$ cat config.mk
export PLATFORM = ihp-sg13g2
export DESIGN_NAME = sub_d_collect_d
export DESIGN_NICKNAME = d
export VERILOG_FILES = /design/src/rtl/sub_d_collect_d.sv
export SDC_FILE = /design/constraint.sdc
export NUM_CORES = 1
export LEC_CHECK = 0
export ABC_AREA = 0
export BUFFER_PORTS_ARGS = -buffer_cell sg13g2_buf_2
export CAP_MARGIN = 10
export CORE_MARGIN = 22
export CORE_UTILIZATION = 40
export CTS_CLUSTER_SIZE = 7
export DETAILED_ROUTE_END_ITERATION = 16
export SKIP_LAST_GASP = 1
export SLEW_MARGIN = 20
export SYNTH_ARGS = -nofsm -noshare
export SYNTH_HDL_FRONTEND = slang
export SYNTH_SLANG_ARGS = --single-unit
$ cat constraint.sdc
create_clock -name clk_d -period 2.8 [get_ports clk_d]
set_input_delay 0.28 -clock clk_d [delete_from_list [all_inputs] [get_ports clk_d]]
set_output_delay 0.28 -clock clk_d [all_outputs]
set_load 0.03 [all_outputs]
$ cat src/rtl/sub_d_collect_d.sv
// sub_d_collect_d: samples sub_d's outputs every clock, queues each change of the
// 4-bit result word in a small FIFO and drains it through a valid/ready port.
module sub_d_collect_d #(
    parameter int DEPTH = 4,
    parameter int CNT_W = 8
) (
    input  logic                   clk_d,
    input  logic                   rst_n_d,
    input  logic                   en_d,
    input  logic                   testo1_d,
    input  logic [1:0]             testo2_d,
    input  logic                   testo1_sub_d,
    output logic                   out_valid_d,
    input  logic                   out_ready_d,
    output logic [3:0]             out_data_d,
    output logic [$clog2(DEPTH):0] fifo_level_d,
    output logic                   overflow_d,
    input  logic                   clr_ovf_d,
    output logic [CNT_W-1:0]       evt_cnt_d
);

    localparam int AW = $clog2(DEPTH);
    localparam logic [AW:0]      FULL_LVL = (AW+1)'(DEPTH);
    localparam logic [AW:0]      ONE_LVL  = (AW+1)'(1);
    localparam logic [AW-1:0]    ONE_PTR  = AW'(1);
    localparam logic [CNT_W-1:0] ONE_CNT  = CNT_W'(1);

    logic [3:0]    smp;
    logic          smp_en;
    logic [3:0]    last;
    logic [3:0]    mem [DEPTH];
    logic [AW-1:0] wr_ptr;
    logic [AW-1:0] rd_ptr;
    logic [AW:0]   level;
    logic          evt;
    logic          pop;
    logic          push;
    logic          full;
    logic          drop;

    // Stage 1: register the raw inputs and the enable that qualifies them.
    always_ff @(posedge clk_d or negedge rst_n_d) begin
        if (!rst_n_d) begin
            smp    <= '0;
            smp_en <= 1'b0;
        end else begin
            smp    <= {testo1_sub_d, testo2_d, testo1_d};
            smp_en <= en_d;
        end
    end

    always_comb begin
        evt  = smp_en && (smp != last);
        full = (level == FULL_LVL);
        pop  = out_valid_d && out_ready_d;
        push = evt && (!full || pop);
        drop = evt && full && !pop;
    end

    // Stage 2: last only moves on an event, so it holds across en_d=0 stretches.
    always_ff @(posedge clk_d or negedge rst_n_d) begin
        if (!rst_n_d) begin
            last <= '0;
        end else if (evt) begin
            last <= smp;
        end
    end

    always_ff @(posedge clk_d or negedge rst_n_d) begin
        if (!rst_n_d) begin
            for (int unsigned i = 0; i < DEPTH; i++) begin
                mem[i] <= '0;
            end
        end else if (push) begin
            mem[wr_ptr] <= smp;
        end
    end

    // Pointers are AW bits wide and DEPTH is a power of two, so they wrap naturally.
    always_ff @(posedge clk_d or negedge rst_n_d) begin
        if (!rst_n_d) begin
            wr_ptr <= '0;
            rd_ptr <= '0;
            level  <= '0;
        end else begin
            if (push) begin
                wr_ptr <= wr_ptr + ONE_PTR;
            end
            if (pop) begin
                rd_ptr <= rd_ptr + ONE_PTR;
            end
            case ({push, pop})
                2'b10:   level <= level + ONE_LVL;
                2'b01:   level <= level - ONE_LVL;
                default: level <= level;
            endcase
        end
    end

    // A drop in the same cycle as a clear keeps the flag set.
    always_ff @(posedge clk_d or negedge rst_n_d) begin
        if (!rst_n_d) begin
            overflow_d <= 1'b0;
        end else if (drop) begin
            overflow_d <= 1'b1;
        end else if (clr_ovf_d) begin
            overflow_d <= 1'b0;
        end
    end

    always_ff @(posedge clk_d or negedge rst_n_d) begin
        if (!rst_n_d) begin
            evt_cnt_d <= '0;
        end else if (evt && (evt_cnt_d != '1)) begin
            evt_cnt_d <= evt_cnt_d + ONE_CNT;
        end
    end

    always_comb begin
        out_valid_d  = (level != '0);
        out_data_d   = out_valid_d ? mem[rd_ptr] : '0;
        fifo_level_d = level;
    end

endmodule

---- After elaboration in Yosys (flattened, before gate mapping) ----
Index checks and enable logic that the tools add are counted.
word-level totals
  flip-flop bits (word level) ............. 41
  output and inout port bits .............. 17
  bits of input ports ..................... 9
operators by class
  multiplexer cells ....................... 10
  reduce and logical (&&, ||, !) cells .... 13
  eq/ne operators ......................... 5
  $add $sub $neg .......................... 5
  bitwise operators ....................... 2
  order comparisons ....................... 3
operators with widths
  operator                                                    number
  bitwise mux 16 bit                                          1
  2-to-1 mux 4 bit                                            4
  adder 8 x 1 -> 8 bit, second input constant                 1
  binary-select mux 4 bit (select 2 bit)                      1
  demux 4 bit (select 2 bit)                                  1
  inequality test 8 bit, second input constant                1
  logical AND 1 bit                                           7
  >= comparator 3 bit, second input constant                  2
  NOT 2 -> 3 bit                                              2
  case mux 3 bit (2 select lines)                             1
  adder 2 x 1 -> 2 bit, second input constant                 2
  inequality test 4 bit                                       1
  nonzero test 2 bit                                          2
  adder 3 x 1 -> 3 bit, second input constant                 1
  equality test 3 bit, second input constant                  1
  less-than comparator 3 x 1 -> 1 bit, second input constant  1
  nonzero test 3 bit                                          1
  subtractor 3 x 1 -> 3 bit, second input constant            1
  equality test 2 x 1 -> 1 bit, second input constant         1
  equality test 2 bit, second input constant                  1
  zero test 1 bit                                             2
  2-to-1 mux 1 bit                                            2
  logical OR 1 bit                                            1

---- Longest topological paths before layout ----
  depth after elaboration ................. 6
  mapped depth ............................ 5
  depth with buffers taken out ............ 5

---- Worst setup path after synthesis ----
Ideal clock, no wire load.
  path kind ............................... flip-flop to flip-flop
  from .................................... register level[1], in the netlist fifo_level_d[1]
  to ...................................... register mem[10] (netlist bit)
  data arrival time ....................... 1018 ps
  setup slack ............................. 1664 ps
  stages on the path, launching flop included .. 6
  clock period less this slack ............ 1136 ps
  required time ........................... 2682 ps
  buffers on the path ..................... 1
  cell sequence ........................... dfrbpq_1 -> buf_2 -> nor4_1 -> nor3_2 -> nand3b_1 -> mux2_1
on the way
  longest elaborated chain between the ends .. 4
  elaborated cells between the ends (all ways) .. 6
RTL lines
  element                                                           RTL line  RTL
  start, declared                                                   34        logic [AW:0] level;
  start signal, assigned                                            93        2'b10: level <= level + ONE_LVL;
  start signal, assigned                                            94        2'b01: level <= level - ONE_LVL;
  start signal, assigned                                            95        default: level <= level;
  equality test 3 bit / nonzero test 3 bit (equally long branches)  54, 120
  zero test 1 bit / logical AND 1 bit (equally long branches)       56, 55
  logical OR 1 bit (*)                                              56        push = evt && (!full || pop);
  logical AND 1 bit (*)                                             56
  end signal, assigned by index                                     75        mem[wr_ptr] <= smp;
  end, declared                                                     31        logic [3:0] mem [DEPTH];
Mark *: on every way between the ends. The rest lies on a longest branch, timed or not.
A chain may end at the register's enable or synchronous reset.

---- Worst setup path in the final report ----
  from .................................... register smp[3]
  to ...................................... register mem[8] (netlist bit)
on the way
  longest elaborated chain between the ends .. 3
RTL lines
  element                 RTL line  RTL
  start, declared         28        logic [3:0] smp;
  start signal, assigned  47        smp <= {testo1_sub_d, testo2_d, testo1_d};
  inequality test 4 bit   53        evt = smp_en && (smp != last);
  logical AND 1 bit       53
  logical AND 1 bit       56
Every way passes these cells.

==> summary.md <==
| Metric | Value |
|---|---|
| End of the critical path | `mem[8]` |
| Top-count cell post-synth | `dfrbpq_1` |
| Slowest CP cell | `nand3b_1` |
| Area Overhead vs Synth | `12.3%` |
| Initial antenna violation count | `0` |
| Net Count, Synth | `around 150` |
| Yosys warns | `1` |
| Clk network pwr share | `0.123` |
| Crit path kind | `reg -> reg` |
| Crit-path cells | `xnor2_1 > and4_2 > nor3_2 > nand3b_1 > mux2_1` |
| Register area share after synthesis | `0.599` |
| Detailed Route Iter0 Violations | `59` |
| Initial Utilization | `0.405` |
| Post-Synthesis Cells | `142` |
| R2R Setup Slk | `approximately 1.4 ns` |
| CTS tree | `built` |
| # hold bufs at CTS | `0` |
| Max IR drop VDD | `roughly 3.3 mV` |
| Crit end category | `flop` |
| RSZ-0062 raised after global routing | `false` |
| Status | `completed` |
| Grt ovf | `0` |
| Total chip power | `between 2 and 2.5 mW` |
| All-Layer GR Usage | `0.0415` |
| First-pass GRT wire length | `about 8000 um` |
| CP Launch Type | `flop` |
| Slowest stage delay, CP | `between 0.3 and 0.4 ns` |
| Cts bufs inserted | `9` |
| Share of cells above drive strength 1 | `0.203` |
| Chip width | `136 um` |
| Metal3 WL | `between 2000 and 2500 um` |
| Fin nets | `between 150 and 200` |
| Worst EP required | `2.91 ns` |
| CP arrival | `1.51 ns` |
| Tmin final | `approximately 1.4 ns` |
| #FFs+latches synth | `roughly 40` |
| Worst path bufs/invs | `0` |
| # fillers | `480` |
| H-tree depth | `3` |
| Reg-to-reg startpoint | `smp[3]` |
| Setup TNS | `0 ns` |
| Combinational share of power | `0.290` |
| Metal4 Wirelength | `134 um` |
| Via density | `between 6 and 7` |
| Leak | `302 nW` |
| CTS Buffer Depth | `2` |
| I/O Buffers | `25` |
| Flop pwr share | `0.587` |
| Internal power | `between 1.5 and 2 mW` |
| WL per Instance | `27.9 um` |
| Final WL | `5210 um` |
| Placer congestion estimate | `around 0.48` |
| Tightest Pin Transition | `between 0.4 and 0.5 ns` |
| DRC violations left | `0` |
| Vias in the first global route | `about 1300` |
| Max-fanout violation count | `0` |
| Ys flop type | `dfrbpq_1` |
| Setup Viol. Count Final | `0` |
| CP Depth | `5` |
| Synthesized area | `around 0.0034 mm2` |
| Slew Viols, Final | `0` |
| Worst-path maximum fanout | `6` |
| Core footprint | `0.00827 mm2` |
| Worst skew pair latency | `about 0.22 ns` |
| Max cap viols | `0` |
| Clk sinks | `41` |
| Top cell type's share of synthesized area | `0.599` |
| Pin count of the biggest net entering global routing | `9` |
| Die area | `0.0184 mm2` |
| Yosys cell types | `28` |
| Psw | `approximately 0.55 mW` |
| Row cnt | `24` |
| Slew Limit Headroom | `0.834` |
| Power Dens Cells | `553 mW/mm2` |
| Via count | `roughly 1200` |
| Fmax | `around 700 MHz` |
| Top Layer Used | `Metal4` |
| Clock skew | `between 0.002 and 0.003 ns` |
| Worst setup startpoint | `smp[3]` |
| Synth area leaders | `dfrbpq_1, mux2_1, xnor2_1` |
| Cells on worst reg2reg path | `5` |
| Antenna-violating nets left | `0` |
| Clock transition at path regs | `approximately 0.040 ns` |
| Drt first pass iters | `5` |
| Endpoints failing hold | `0` |
| Hpwl dp | `between 3000 and 4000 um` |
| Avg Inst Size Synth | `between 20 and 25 um2` |
| HP Start | `testo1_d` |
| Post-CTS sizing | `0` |
| Part of the cycle the worst path needs | `0.500` |
| Post-CTS Setup Bufs | `0` |
| Leading area contributor after synthesis | `dfrbpq_1` |
| Tapcells | `0` |
| Die Ht | `approximately 140 um` |
| Root Driver | `buf_4` |
| Worst min path class | `in -> reg` |
| IO Count | `26` |
| Switching power share of the total | `0.264` |
| CP delay by family, top | `simple AND/OR/NAND/NOR gates` |
| Leading post-synthesis cells by instance count | `dfrbpq_1, mux2_1, xnor2_1, nand3_1, nand2_1` |
| Crit Reg-Reg Endpoint | `mem[8]` |
| Metal2 WL | `between 2000 and 3000 um` |
| Number of diodes | `0` |
## flip-flops by register name, summed over array words and instances (netlist names)
| register | count |
|---|---|
| rd_ptr | 2 |
| fifo_level_d | 3 |
| mem | 16 |
| smp_en | 1 |
| last | 4 |
| smp | 4 |
| wr_ptr | 2 |
| overflow_d | 1 |
| evt_cnt_d | 8 |
## cell usage in the layout (no fill, tap or decap)
cell type,instances
nor2b_1,4
nand2_1,7
mux4_1,4
nor3_2,1
a221oi_1,1
nand3b_1,2
and4_1,3
a21o_1,1
mux2_2,2
mux2_1,20
buf_2,25
nor2_1,5
nand2b_1,1
buf_1,8
nor4_1,4
and4_2,1
a21oi_1,1
and3_1,2
o21ai_1,2
nor3_1,3
xnor2_1,12
nand4_1,3
inv_1,12
xor2_1,2
nand3_1,9
buf_4,9
dfrbpq_1,41
and2_1,2
## routing by layer
layer	vias to the layer above	track usage
Metal1	630	-
Metal2	561	0.101
Metal3	31	0.0686
Metal4	0	0
Metal5	-	0
## area by class of cell
cell class,instances,area [um2],area share
sequential,41,2010,0.533
multi-input combinational,92,1280,0.339
timing repair buffer,33,285,0.0757
clock buffer,9,131,0.0347
clock inverter,7,38.1,0.0101
inverter,5,27.2,0.00723
## how the worst min path moves through the flow
stage / end / slack [ns] / cells past startpoint
floorplan: wr_ptr[1] / 0.29 / 1
global placement: overflow_d / 0.28 / 2
detailed placement: overflow_d / 0.28 / 2
CTS: smp[1] / 0.13 / 1
global route: smp[1] / 0.12 / 1
finish: smp[0] / 0.14 / 1
## worst register-to-register path, stage delays in order (launching register included)
cell and delay, ns:
dfrbpq_1 0.26, xnor2_1 0.13, and4_2 0.14, nor3_2 0.20
nand3b_1 0.35, mux2_1 0.21
## power groups by stage
stage	Clock, mW	Sequential (mW)	Combinational (mW)
2_1_floorplan	0	1.25	0.404
6_report	0.257	1.22	0.604
3_3_place_gp	0	1.23	0.601
5_1_grt	0.286	1.25	0.649
4_1_cts	0.267	1.23	0.616
3_5_place_dp	0	1.23	0.612
## stage by stage
step | hold WS, ns | area (um2) | std cells | setup slack [ns] | util
2_1_floorplan | 0.288 | 3350 | 142 | 1.66 | -
3_3_place_gp | 0.280 | 3600 | 171 | 1.48 | 0.435
3_5_place_dp | 0.281 | 3600 | 171 | 1.43 | 0.435
4_1_cts | 0.131 | 3760 | 187 | 1.41 | 0.455
5_1_grt | 0.117 | 3760 | 187 | 1.32 | 0.455
6_report | 0.144 | 3760 | 187 | 1.40 | 0.455
## logic make-up after synthesis
| group | count (synthesis) | synth area share |
|---|---|---|
| multiplexers | 26 | 0.166 |
| AND/OR/NAND/NOR | 47 | 0.138 |
| XOR/XNOR | 14 | 0.0606 |
| AO/OA/AOI/OAI | 5 | 0.0162 |
| buffers and inverters | 9 | 0.0200 |
| flip-flops | 41 | 0.599 |
Power figures use the tool's default switching activity.
